[src/rtl/ula_sequencial.sv]
// Registered WIDTH-bit ALU with START/READY/DONE handshake.
// Optional shift-add multiplier for OP=110 enabled by defining ULA_MUL_EN.
module ula_sequencial #(
  parameter int unsigned WIDTH = 8
) (
  input  logic             CLK,
  input  logic             RST_N,
  input  logic             START,
  input  logic [2:0]       OP,
  input  logic [WIDTH-1:0] A,
  input  logic [WIDTH-1:0] B,
  output logic             READY,
  output logic             DONE,
  output logic [WIDTH-1:0] RESULT,
  output logic [WIDTH-1:0] RESULT_HI,
  output logic             COUT,
  output logic             OVF,
  output logic             ZERO,
  output logic             ILLEGAL
);

  localparam logic [2:0] OP_ADD = 3'b000;
  localparam logic [2:0] OP_SUB = 3'b001;
  localparam logic [2:0] OP_AND = 3'b010;
  localparam logic [2:0] OP_OR  = 3'b011;
  localparam logic [2:0] OP_XOR = 3'b100;
  localparam logic [2:0] OP_NOT = 3'b101;
  localparam logic [2:0] OP_MUL = 3'b110;
  localparam logic [2:0] OP_SLT = 3'b111;

`ifdef ULA_MUL_EN
  typedef enum logic [1:0] {S_IDLE, S_MUL, S_DONE} state_t;
`else
  typedef enum logic [1:0] {S_IDLE, S_DONE} state_t;
`endif

  state_t           state_q, state_d;
  logic [WIDTH-1:0] result_q, result_d;
  logic [WIDTH-1:0] hi_q, hi_d;
  logic             cout_q, cout_d;
  logic             ovf_q, ovf_d;
  logic             zero_q, zero_d;
  logic             illegal_q, illegal_d;
  logic             done_q, done_d;

  // Single-cycle datapath; SUB reuses the adder as A + ~B + 1.
  logic [WIDTH-1:0] addend;
  logic [WIDTH:0]   sum;
  logic [WIDTH-1:0] alu_res;
  logic             alu_cout;
  logic             alu_ovf;
  logic             alu_ill;

  always_comb begin
    addend   = (OP == OP_SUB) ? ~B : B;
    sum      = {1'b0, A} + {1'b0, addend} + {{WIDTH{1'b0}}, (OP == OP_SUB)};
    alu_res  = '0;
    alu_cout = 1'b0;
    alu_ovf  = 1'b0;
    alu_ill  = 1'b0;
    case (OP)
      OP_ADD, OP_SUB: begin
        alu_res  = sum[WIDTH-1:0];
        alu_cout = sum[WIDTH];
        alu_ovf  = (A[WIDTH-1] == addend[WIDTH-1]) && (sum[WIDTH-1] != A[WIDTH-1]);
      end
      OP_AND:  alu_res = A & B;
      OP_OR:   alu_res = A | B;
      OP_XOR:  alu_res = A ^ B;
      OP_NOT:  alu_res = ~A;
      OP_SLT:  alu_res = {{(WIDTH-1){1'b0}}, ($signed(A) < $signed(B))};
`ifndef ULA_MUL_EN
      OP_MUL:  alu_ill = 1'b1;
`endif
      default: ;
    endcase
  end

`ifdef ULA_MUL_EN
  localparam int unsigned CW = $clog2(WIDTH + 1);

  logic [WIDTH-1:0] mcd_q, mcd_d;
  logic [WIDTH-1:0] acc_q, acc_d;
  logic [WIDTH-1:0] mpl_q, mpl_d;
  logic [CW-1:0]    cnt_q, cnt_d;
  logic [WIDTH:0]   mul_sum;
  logic [WIDTH-1:0] acc_nx;
  logic [WIDTH-1:0] mpl_nx;

  // One shift-add step: the carry joins the accumulator before the right shift.
  always_comb begin
    mul_sum = {1'b0, acc_q} + {1'b0, (mcd_q & {WIDTH{mpl_q[0]}})};
    acc_nx  = mul_sum[WIDTH:1];
    mpl_nx  = {mul_sum[0], mpl_q[WIDTH-1:1]};
  end
`endif

  always_comb begin
    state_d   = state_q;
    result_d  = result_q;
    hi_d      = hi_q;
    cout_d    = cout_q;
    ovf_d     = ovf_q;
    zero_d    = zero_q;
    illegal_d = illegal_q;
    done_d    = 1'b0;
`ifdef ULA_MUL_EN
    mcd_d     = mcd_q;
    acc_d     = acc_q;
    mpl_d     = mpl_q;
    cnt_d     = cnt_q;
`endif
    case (state_q)
      S_IDLE: begin
        if (START) begin
`ifdef ULA_MUL_EN
          if (OP == OP_MUL) begin
            mcd_d   = A;
            mpl_d   = B;
            acc_d   = '0;
            cnt_d   = CW'(WIDTH);
            state_d = S_MUL;
          end else
`endif
          begin
            result_d  = alu_res;
            hi_d      = '0;
            cout_d    = alu_cout;
            ovf_d     = alu_ovf;
            zero_d    = (alu_res == '0);
            illegal_d = alu_ill;
            done_d    = 1'b1;
            state_d   = S_DONE;
          end
        end
      end
`ifdef ULA_MUL_EN
      S_MUL: begin
        acc_d = acc_nx;
        mpl_d = mpl_nx;
        cnt_d = cnt_q - CW'(1);
        if (cnt_q == CW'(1)) begin
          result_d  = mpl_nx;
          hi_d      = acc_nx;
          cout_d    = 1'b0;
          ovf_d     = 1'b0;
          zero_d    = ({acc_nx, mpl_nx} == '0);
          illegal_d = 1'b0;
          done_d    = 1'b1;
          state_d   = S_DONE;
        end
      end
`endif
      S_DONE:  state_d = S_IDLE;
      default: state_d = S_IDLE;
    endcase
  end

  always_ff @(posedge CLK) begin
    if (!RST_N) begin
      state_q   <= S_IDLE;
      result_q  <= '0;
      hi_q      <= '0;
      cout_q    <= 1'b0;
      ovf_q     <= 1'b0;
      zero_q    <= 1'b0;
      illegal_q <= 1'b0;
      done_q    <= 1'b0;
`ifdef ULA_MUL_EN
      mcd_q     <= '0;
      acc_q     <= '0;
      mpl_q     <= '0;
      cnt_q     <= '0;
`endif
    end else begin
      state_q   <= state_d;
      result_q  <= result_d;
      hi_q      <= hi_d;
      cout_q    <= cout_d;
      ovf_q     <= ovf_d;
      zero_q    <= zero_d;
      illegal_q <= illegal_d;
      done_q    <= done_d;
`ifdef ULA_MUL_EN
      mcd_q     <= mcd_d;
      acc_q     <= acc_d;
      mpl_q     <= mpl_d;
      cnt_q     <= cnt_d;
`endif
    end
  end

  assign READY     = (state_q == S_IDLE);
  assign DONE      = done_q;
  assign RESULT    = result_q;
  assign RESULT_HI = hi_q;
  assign COUT      = cout_q;
  assign OVF       = ovf_q;
  assign ZERO      = zero_q;
  assign ILLEGAL   = illegal_q;

endmodule

[config.mk]
export PLATFORM = asap7
export DESIGN_NAME = ula_sequencial
export DESIGN_NICKNAME = d
export VERILOG_FILES = /design/src/rtl/ula_sequencial.sv
export SDC_FILE = /design/constraint.sdc
export NUM_CORES = 1
export LEC_CHECK = 0
export BUFFER_PORTS_ARGS = -buffer_cell BUFx2_ASAP7_75t_R
export CAP_MARGIN = 5
export CORE_UTILIZATION = 30
export CORNER = BC
export CTS_CLUSTER_SIZE = 8
export DETAILED_ROUTE_END_ITERATION = 12
export SLEW_MARGIN = 20
export SYNTH_ARGS = -nofsm -noshare
export SYNTH_HDL_FRONTEND = slang
export SYNTH_SLANG_ARGS = --single-unit
[constraint.sdc]
# times in ps, capacitances in fF
create_clock -name CLK -period 290 [get_ports CLK]
set_input_delay 14.5 -clock CLK [delete_from_list [all_inputs] [get_ports CLK]]
set_output_delay 14.5 -clock CLK [all_outputs]
set_load 3 [all_outputs]
Word-level counts from Yosys, hierarchy flattened
Cells that the tools add are included.

Equal/unequal tests: 9. Bitwise gates (word level): 5. Reductions and logical operators: 7. Mux-type cells: 6. Add/subtract/negate cells: 2. Magnitude comparators: 1.

Operators with widths (count): 8-bit case mux with 6 select lines (1); 8-bit inverter (2); 3-bit == test, second input constant (4); 8-bit by 8-bit adder with 9-bit output (1); 9-bit by 1-bit adder with 9-bit output (1); 8-bit bitwise AND (1); 8-bit zero test (1); 8-bit < comparator (1); 8-bit 2-to-1 mux (1); 8-bit bitwise OR (1); 8-bit bitwise XOR (1); 3-bit by 2-bit == test with 1-bit output, second input constant (2); 1-bit 2-to-1 mux (4); 2-bit AND reduction (2); 3-bit by 1-bit == test with 1-bit output, second input constant (1); 3-bit zero test (1); 2-bit zero test (1); 2-bit OR reduction (1); 1-bit == test (1); 1-bit logical AND (1); 1-bit inequality test (1).

Output and inout port bits: 22. Logic and storage cells: 37. Input bits: 22. Bits in registers: 14.

Depth between registers and ports, before layout
Gate-level depths: netlist of the first run.

Depth in word-level cells: 7. Mapped depth: 12. Gate-level depth less buffers: 11.

Worst setup path after synthesis of the first run
OpenSTA, ideal clock, no wires.

Path type: input-to-reg. Start: input port OP[0]. End: register zero_q, in the netlist ZERO. Setup time: 15.3 ps. Buffers on the path: 2. Data required time: 274.7 ps. Arrival time: 298.0 ps. Stages on the path: 12. Path slack: -23.3 ps. Path through: BUFx3 > BUFx2 > AND3x1 > AO21x1 > FAx1 > FAx1 > AO22x1 > AO32x1 > OR4x1 > NOR2x1 > AND5x1 > AO33x2.

Word-level cells in the longest chain between the ends: 6. Elaborated cells on any way between the ends: 13. Those cells by class: add/sub: 2; eq/ne: 6; mux: 2; reduce/logical: 3.

RTL lines: start, declared (line 9) `input logic [2:0] OP,`; 3-bit by 1-bit == test with 1-bit output (line 55, 56, 61); 8-bit 2-to-1 mux (line 55) `addend = (OP == OP_SUB) ? ~B : B;`; 8-bit by 8-bit adder with 9-bit output (line 56) `sum = {1'b0, A} + {1'b0, addend} + {{WIDTH{1'b0}}, (OP == OP_SUB)};`; 9-bit by 1-bit adder with 9-bit output (line 56); 8-bit case mux with 6 select lines (*) (line 61) `case (OP)`; 8-bit zero test (*) (line 130) `zero_d = (alu_res == '0);`; end signal, assigned (line 181) `zero_q <= zero_d;`; end, declared (line 42) `logic zero_q, zero_d;`.

Every way passes the cells marked *; elsewhere a longest branch is shown, timed or not. A chain may end at the register's enable or synchronous reset.

Worst setup path in the final report of the first run
Start: input port OP[1]. End: register zero_q, in the netlist ZERO.

Same word-level chain as after synthesis.

==> results of run 1 <==
power breakdown:
part	switching (uW)	internal [uW]	leakage (uW)
registers	2.39	79.2	0.00226
logic	74.0	80.1	0.0169
clock network	21.8	14.1	0.000130
total	98.1	173	0.0193
area by class of cell:
type / instances / area [sq um] / share of cell area (%)
tap: 68 / 1.98 / 6.47
tie: 8 / 0.350 / 1.14
multi-input combinational: 164 / 18.7 / 61.0
inverter: 32 / 1.40 / 4.56
clock buffer: 3 / 0.219 / 0.713
timing repair buffer: 51 / 3.94 / 12.8
sequential: 14 / 4.08 / 13.3
worst max path at each step:
| stage | start | end | slack (ps) |
|---|---|---|---|
| detailed placement | OP[1] | ZERO$_SDFFE_PN0P_ | -5 |
| finish | OP[1] | ZERO$_SDFFE_PN0P_ | 33 |
| global placement | OP[1] | ZERO$_SDFFE_PN0P_ | -0.6 |
| global route | OP[1] | ZERO$_SDFFE_PN0P_ | 26 |
| floorplan | OP[1] | ZERO$_SDFFE_PN0P_ | -14 |
| CTS | OP[1] | ZERO$_SDFFE_PN0P_ | 33 |
cell families (layout without fill, tap and decap cells):
logic type                 after synthesis  in the layout  synth area share (%)
and+or+nand+nor                         72             72                  25.2
AOI/OAI and AO/OA                       67             67                  31.7
xor gates and xnor gates                19             19                  11.9
buffers and inverters                   53             86                  11.7
adders and majority gates                6              6                  3.61
other                                    1              8                 0.169
DFF                                     14             14                  15.8
metal layers:
layer	share of wire [%]	vias up	GRT usage [%]	wire, microns
M1	-	869	-	-
M2	39	1161	13.0	219
M3	46	134	10.4	256
M4	12	20	1.61	66
M5	3.4	0	1.47	19
M6	0	0	0	0
M7	0	-	0	0
registers in the layout, indices dropped and copies added (netlist names):
name and cells:
ZERO 1, COUT 1, RESULT 8, state_q 1, DONE 1, OVF 1, ILLEGAL 1
Yosys cell counts, types with 2 or more instances:
library cell  number  area [sq um]
NAND2x1           15          1.31
OA21x2            15          1.53
DFFHQNx1          14          4.08
BUFx2             19          1.39
XOR2x2             5         0.802
AOI21x1            3         0.350
AND3x1            15          1.31
OR4x1              3         0.306
OR2x2              4         0.350
AO221x1            2         0.292
OA211x2           16          1.87
AOI211x1           5         0.875
FAx1               2         0.408
AO21x1            11         0.962
XNOR2x2           12          1.92
AO32x1             3         0.350
AO22x1             4         0.525
XNOR2x1            2         0.350
INVx1             32          1.40
AND2x2            13          1.14
OR3x1              9         0.787
MAJx2              4         0.525
AO222x2            2         0.350
NOR2x1             9         0.787
per-stage QoR:
step	setup WS (ps)	hold WS, ps	util (%)	TNS (ps)
CTS	33.5	6.32	36.2	0
finish	33.0	7.07	36.2	0
global route	26.1	7.23	36.2	0
floorplan	-14.3	14.0	-	-14.3
global placement	-0.633	29.9	35.8	-0.633
detailed placement	-4.88	30.4	35.8	-4.88
worst max-delay path, cell delays in order:
cell and delay (ps):
BUFx2 14, NOR2x2 11, NAND2x2 11, XNOR2x2 24, FAx1 24, FAx1 52
AO22x1 22, AO32x1 25, OR4x1 26, NOR2x1 8, AND5x1 26, AO33x2 21
==> impl_metrics.tcl, run 1 <==
set metrics [dict create \
    status "completed" \
    clk_path_buf_depth 2 \
    synthDistinctLibCells 37 \
    ant_nets 0 \
    finalCriticalPeriod_ps 257 \
    relSlewSlack_pct 78.6 \
    grt-ovfl-total 0 \
    final_area_sq_um 30.7 \
    hold_depth 2 \
    worstHoldStart "RST_N" \
    cts_setup_buffers 0 \
    antenna_cells 0 \
    arrival_ps 280 \
    avgSynthCellArea_sq_um 0.111 \
    end_kind "flop" \
    dpl.hpwl_microns 470 \
    gp_congestion 0.520 \
    power.density_nw_per_um2 8850 \
    dr.pass1.iters 3 \
    fin_skew_ps 1.25 \
    vias_per_cell 6.42 \
    dr.first_iter.drc_count 55 \
    postSynth.asyncResetShare_pct 0 \
    seq_area_frac_synth_pct 15.8 \
    final_common_cell "BUFx2" \
    yosys_register_bits 14 \
    cts_root_buffer "BUFx2" \
    slew_viol_final 0 \
    grt_pass1_vias 2012 \
    initial_core_util_pct 30.5 \
    peakVddDrop_v 0.00242 \
    final_cell_mix "BUFx2 (39), INVx1 (32), OA211x2 (16)" \
    instances_no_fill 340 \
    synthToLayoutAreaGrowth_pct 18.7 \
    fp.dieArea_sq_um 127 \
    clk-insertion-delay-late_ps 30 \
    port_buffers 35 \
    rsz0062_at_grt "no" \
    mappedNetlistArea_sq_um 25.8 \
    num_vias 2184 \
    hold_path_end "DONE$_SDFF_PN0_" \
    critPathKind "input pin to flop" \
    final_layout_size_suffix_gt1_share_pct 48.9 \
    cp.required_ps 313 \
    die_x_microns 11.3 \
    tightest_slew_ps 68.5 \
    grt_pass1_wl_microns 915 \
    reg2reg_to "ZERO$_SDFFE_PN0P_" \
    maxCapViolations 0 \
    reg2reg_slack_ps 113 \
    grt.total_usage_pct 5.45 \
    ios 44 \
    finalHoldViolCount 0 \
    synthCells 232 \
    rows 34 \
    cts_made_buffers 3 \
    setup_viol 0 \
    finalNetCount 298 \
    clk_pin_slew_ps 17 \
    wl_microns 561 \
    min_period_over_period_pct 88.6 \
    placedCellCount 336 \
    drc 0 \
    fill_cells 466 \
    reg2reg_depth 5 \
    fp.dieH_microns 11.3 \
    hold_class "input pin to flop" \
    p_total_uw 271 \
    cts.repair.resized 0 \
    wl_per_cell_microns 1.65 \
    ctsHoldBuffers 1 \
    r2r_start "state_q[0]$_SDFFE_PN0P_" \
    synth_flop_cell "DFFHQNx1" \
    clock.fmax_mhz 3890 \
    place_area_sq_um 30.4 \
    grt_max_degree 15 \
    path_max_fanout 5 \
    cts_tree "built" \
    coreArea_sq_um 84.8 \
    htree_levels 1 \
    cts_sinks 14 \
    startpoint_type "input pin" \
    p_leak_uw 0.0193 \
    synth_warnings 1 \
]
(Power assumes the default switching activity.)
==> inputs of run 2 (changes only) <==
--- a/config.mk
+++ b/config.mk
@@ -5,12 +5,12 @@
 export SDC_FILE = /design/constraint.sdc
 export NUM_CORES = 1
 export LEC_CHECK = 0
-export BUFFER_PORTS_ARGS = -buffer_cell BUFx2_ASAP7_75t_R
 export CAP_MARGIN = 5
 export CORE_UTILIZATION = 30
 export CORNER = BC
 export CTS_CLUSTER_SIZE = 8
 export DETAILED_ROUTE_END_ITERATION = 12
+export DONT_BUFFER_PORTS = 1
 export SLEW_MARGIN = 20
 export SYNTH_ARGS = -nofsm -noshare
 export SYNTH_HDL_FRONTEND = slang
==> constraint.sdc (replaced) <==
# times in ps, capacitances in fF
create_clock -name CLK -period 290 [get_ports CLK]
set_input_delay 14.5 -clock CLK [delete_from_list [all_inputs] [get_ports CLK]]
set_output_delay 14.5 -clock CLK [all_outputs]
set_load 0.5 [all_outputs]
==> run 2 against run 1 <==
Clock-buffer cell count up 1. Die area unchanged. Core utilization shrank 3.6 points. Sequential share of layout area grew 1.5 points. Global-route usage up 0.11 points. Routed wire length rose by 4.1%. Via count decreased by 9.6%. Flip-flop and latch count did not move. Combinational power fell by 23%. Non-clock buffer count fell by 41. Worst setup slack improved by 20 ps. Sequential power about the same.
==> impl_metrics.tcl, run 2 (synthesis results as in run 1) <==
set metrics [dict create \
    status "completed" \
    fp.dieArea_sq_um 127 \
    clk_pin_slew_ps 19 \
    p_switching_uw 78.9 \
    grtUsagem4_pct 2.42 \
    critPathMaxStageDelay_ps 49 \
    clk-insertion-delay-late_ps 31 \
    min_period_over_period_pct 81.8 \
    swShare_pct 31.9 \
    cts_root_buffer "BUFx2" \
    grt_max_degree 17 \
    wl_microns 584 \
    use_m3_pct 10.5 \
    setup_viol 0 \
    final_common_cell "INVx1" \
    path_max_fanout 13 \
    rows 34 \
    finalCriticalPeriod_ps 237 \
    grt_pass1_vias 1818 \
    path_common_cell "FAx1" \
    final_cell_mix "INVx1 (32), OA211x2 (16), AND3x1 (15), OA21x2 (15), NAND2x1 (15)" \
    dr.first_iter.drc_count 80 \
    coreArea_sq_um 84.8 \
    die_x_microns 11.3 \
    fin_skew_ps 1.82 \
    ctsHoldBuffers 4 \
    maxCapViolations 0 \
    clk_path_buf_depth 2 \
    num_vias 1974 \
    grt_pass1_wl_microns 907 \
    clkPwrFrac_pct 18.9 \
    drc 0 \
    peakVddDrop_v 0.00240 \
    cts_made_buffers 3 \
    gp_congestion 0.513 \
    p_leak_uw 0.0172 \
    grt-ovfl-total 0 \
    clock.fmax_mhz 4220 \
    dpl.hpwl_microns 462 \
    slew_viol_final 0 \
    initial_core_util_pct 30.5 \
    port_buffers 0 \
    dr.pass1.iters 4 \
    cts_setup_buffers 0 \
    rsz0062_at_grt "no" \
    htree_levels 1 \
    end_kind "flop" \
    cts.repair.resized 0 \
    cts_tree "built" \
    relSlewSlack_pct 78.6 \
    vias_per_cell 6.58 \
    synthToLayoutAreaGrowth_pct 7.00 \
    seqPwrFrac_pct 32.9 \
    busiest_layer "M2" \
    worst-path-buf-inv 0 \
    largest_reg_flops 8 \
    fp.dieH_microns 11.3 \
    antenna_cells 0 \
    ios 44 \
    worst_slack_ps 52.8 \
    p_total_uw 248 \
    final_layout_size_suffix_gt1_share_pct 40.1 \
    critPathSlowestCell "FAx1" \
    cts_sinks 14 \
    p_comb_share_pct 48.1 \
    power.density_nw_per_um2 8960 \
    wl_per_cell_microns 1.95 \
    startpoint_type "input pin" \
    path_delay_family "simple AND/OR/NAND/NOR gates" \
    cp_cell_sequence "NOR2x2, NAND2x2, XNOR2x2, FAx1, FAx1, AO22x1, AO32x1, OR4x1, NOR2x1, AND5x1, AO33x2" \
    ant_nets 0 \
    finalNetCount 257 \
    finalHoldViolCount 0 \
    gr-usage-m2_pct 12.1 \
    cp.required_ps 314 \
    arrival_ps 261 \
    critPathKind "input pin to flop" \
    internal_power_uw 169 \
    post-place-ws_ps 15.9 \
    tightest_slew_ps 68.4 \
    grt.total_usage_pct 5.56 \
    hold_class "input pin to flop" \
    fill_cells 411 \
]
[run 2: cell types whose count changed in the layout (fill, tap and decap cells not counted), sizes merged]
cell,before,now
BUF,54,14
[run 2: through the flow]
stage               std cells  setup TNS, ps  area (sq um)  utilization, %  hold slack, ps
floorplan                 239          -14.3          26.2               -            14.0
global placement          291              0          26.9            31.8            14.4
detailed placement        291              0          26.9            31.8            14.5
CTS                       299              0          27.6            32.5           0.302
global route              300              0          27.6            32.6            2.73
finish                    300              0          27.6            32.6            3.00
[run 2: cell type report]
type                    count  area (sq um)  area share [%]
clock buffers               4         0.335            1.21
tie cells                   8         0.350            1.27
multi-input cells         164          18.7            67.6
inverters                  32          1.40            5.06
repair buffers             10         0.802            2.90
well taps                  68          1.98            7.17
flip-flops and latches     14          4.08            14.8
[run 2: per-layer routing]
layer | routed length [microns] | vias to the layer above
M2 | 218 | 1040
M5 | 35 | 0
M6 | 0 | 0
M3 | 254 | 122
M4 | 76 | 25
M1 | - | 787
M7 | 0 | -
[run 2: power by group through the flow]
stage	Combinational, uW	Sequential, uW	Clock, uW
5_1_grt	125	81.7	48.9
2_1_floorplan	118	83.9	0
6_report	119	81.5	46.9
4_1_cts	119	81.6	46.9
3_3_place_gp	117	84.2	0
3_5_place_dp	117	84.2	0
[run 2: worst paths after layout]
| path | startpoint | to | slack [ps] | depth (start not counted) |
|---|---|---|---|---|
| worst max-delay path | OP[1] | ZERO$_SDFFE_PN0P_ | 53 | 11 |
| worst min-delay path | OP[1] | RESULT[3]$_SDFFE_PN0P_ | 3 | 2 |
| worst max register to register | state_q[0]$_SDFFE_PN0P_ | ZERO$_SDFFE_PN0P_ | 113 | 5 |
| worst min register to register | RESULT[0]$_SDFFE_PN0P_ | RESULT[0]$_SDFFE_PN0P_ | 41 | 1 |
[run 2: worst register-to-register path, delay by kind of cell, from the launching register on]
kind,cells,stage delay [ps]
compound gates,2,57
flops,1,49
simple gates,3,73
==> inputs of run 3 (changes only) <==
==> constraint.sdc (replaced) <==
# times in ps, capacitances in fF
create_clock -name CLK -period 200 [get_ports CLK]
set_input_delay 10 -clock CLK [delete_from_list [all_inputs] [get_ports CLK]]
set_output_delay 10 -clock CLK [all_outputs]
set_load 0.5 [all_outputs]
==> run 3 against run 2 <==
The flow now finishes with violations (negative setup slack). Worst setup slack lost 78 ps. Flip-flop and latch count is the same. Clock skew is essentially flat. Combinational power grew 60%. Core utilization grew 1.9 points. Die area is the same. Global-route usage is essentially flat. Routed wire length shrank 0.86%.
==> impl_metrics.tcl, run 3 (synthesis results as in run 1) <==
set metrics [dict create \
    startpoint_type "input pin" \
    cp.required_ps 223 \
    wl_m4_microns 73 \
    finalNetCount 277 \
    placedCellCount 306 \
    initial_core_util_pct 30.5 \
    reg2reg_depth 5 \
    relSlewSlack_pct 85.9 \
    fin_skew_ps 1.83 \
    grt_pass1_wl_microns 916 \
    multiInputGateArea_sq_um 18.7 \
    arrival_ps 248 \
    cts_sinks 14 \
    clock.fmax_mhz 4450 \
    min_period_over_period_pct 112 \
    wl_microns 579 \
    hold_class "input pin to flop" \
    dr.first_iter.drc_count 59 \
    power.density_nw_per_um2 12400 \
    end_kind "flop" \
    die_x_microns 11.3 \
    grt.total_usage_pct 5.61 \
    worst_slack_ps -24.9 \
    seq_area_sq_um 4.08 \
    hold_path_end "RESULT[2]$_SDFFE_PN0P_" \
    grt_pass1_vias 1879 \
    cts_made_buffers 3 \
    clk_path_buf_depth 2 \
    dpl.hpwl_microns 473 \
    r2r_start "state_q[0]$_SDFFE_PN0P_" \
    ios 44 \
    fp.dieH_microns 11.3 \
    drc 0 \
    reg2reg_to "ILLEGAL$_SDFFE_PN0P_" \
    slew_viol_final 0 \
    route.m3.wl_microns 258 \
    p_leak_uw 0.0186 \
    gp_congestion 0.532 \
    cts_tree "built" \
    clk_pin_slew_ps 18 \
    finalHoldViolCount 0 \
    dr.pass1.iters 2 \
    fill_cells 431 \
    setup_viol 7 \
    hold_depth 2 \
    place_area_sq_um 28.3 \
    utilization_pct 34.5 \
    synthToLayoutAreaGrowth_pct 13.1 \
    coreArea_sq_um 84.8 \
    rsz0062_at_grt "yes" \
    htree_levels 1 \
    worstHoldStart "RST_N" \
    final_cell_mix "INVx1 (32), BUFx3 (22), OA211x2 (16)" \
    final_layout_size_suffix_gt1_share_pct 44.6 \
    post-place-ws_ps -75.0 \
    status "complete, but fails checks" \
    critPathKind "input pin to flop" \
    cts_root_buffer "BUFx2" \
    path_max_fanout 13 \
    rows 34 \
    p_total_uw 361 \
    vias_per_cell 6.36 \
    port_buffers 0 \
    clk-insertion-delay-late_ps 30 \
    largest_reg_flops 8 \
    grt-ovfl-total 0 \
    violations "negative setup slack" \
    instances_no_fill 319 \
    reg2reg_slack_ps 47 \
    drt-m2-wl_microns 215 \
    num_vias 2028 \
    peakVddDrop_v 0.00455 \
    wl_per_cell_microns 1.82 \
    final_common_cell "INVx1" \
    final_area_sq_um 29.2 \
    finalCriticalPeriod_ps 225 \
    antenna_cells 0 \
    grt_max_degree 17 \
    tightest_slew_ps 45.1 \
    fp.dieArea_sq_um 127 \
    ant_nets 0 \
    maxCapViolations 0 \
    top_layer "M5" \
]
-- run 3: cell types whose count changed in the layout (fill, tap and decap cells not counted) --
cell | previous run | this run
BUFx2 | 8 | 11
BUFx3 | 5 | 22
BUFx4f | 1 | 0
-- run 3: area by class of cell --
cell class	instances	area share, %
clock buffers	3	0.748
flip-flops and latches	14	14.0
well taps	68	6.78
multi-input cells	164	63.9
inverters	32	4.79
tie cells	8	1.20
repair buffers	30	8.58
-- run 3: what timing repair did --
action,4_1_cts,5_1_grt
hold endpoints to repair,14,2
gates cloned,0,0
pin swaps,6,0
setup buffers,1,0
resized for setup,0,1
endpoints found under the setup margin,8,8
hold buffers,8,1
-- run 3: worst max-delay path by stage --
stage	startpoint	depth (start not counted)	slack, ps	end
after CTS	OP[1]	11	-23	ZERO$_SDFFE_PN0P_
after global placement	OP[1]	11	-74	ZERO$_SDFFE_PN0P_
after floorplan	OP[1]	11	-100	ZERO$_SDFFE_PN0P_
final	OP[1]	11	-25	ZERO$_SDFFE_PN0P_
after detailed placement	OP[1]	11	-75	ZERO$_SDFFE_PN0P_
after global routing	OP[1]	11	-31	ZERO$_SDFFE_PN0P_
-- run 3: worst max-delay path, cell delays in order --
cell and delay, ps:
NOR2x2 10, AND3x1 18, AO21x1 16, FAx1 21
FAx1 44, AO22x1 22, AO32x1 24, OR4x1 25
NOR2x1 7, AND5x1 25, AO33x2 21
-- run 3: power breakdown --
part | switching (uW) | internal, uW | total (uW)
sequential | 3.68 | 115 | 118
combinational | 78.1 | 112 | 190
clock | 32.2 | 20.4 | 52.6
total | 114 | 247 | 361
-- run 3: through the flow --
step | hold WS, ps | setup TNS, ps
global placement | 9.84 | -468
detailed placement | 10.1 | -477
CTS | 0.473 | -74.9
floorplan | 9.46 | -634
global route | 0.754 | -124
finish | 1.87 | -86.9
-- run 3: per-layer routing --
layer	up-vias	track usage [%]
M7	-	0
M6	0	0
M5	0	1.94
M4	21	2.16
M3	119	11.0
M2	1062	12.2
M1	826	-
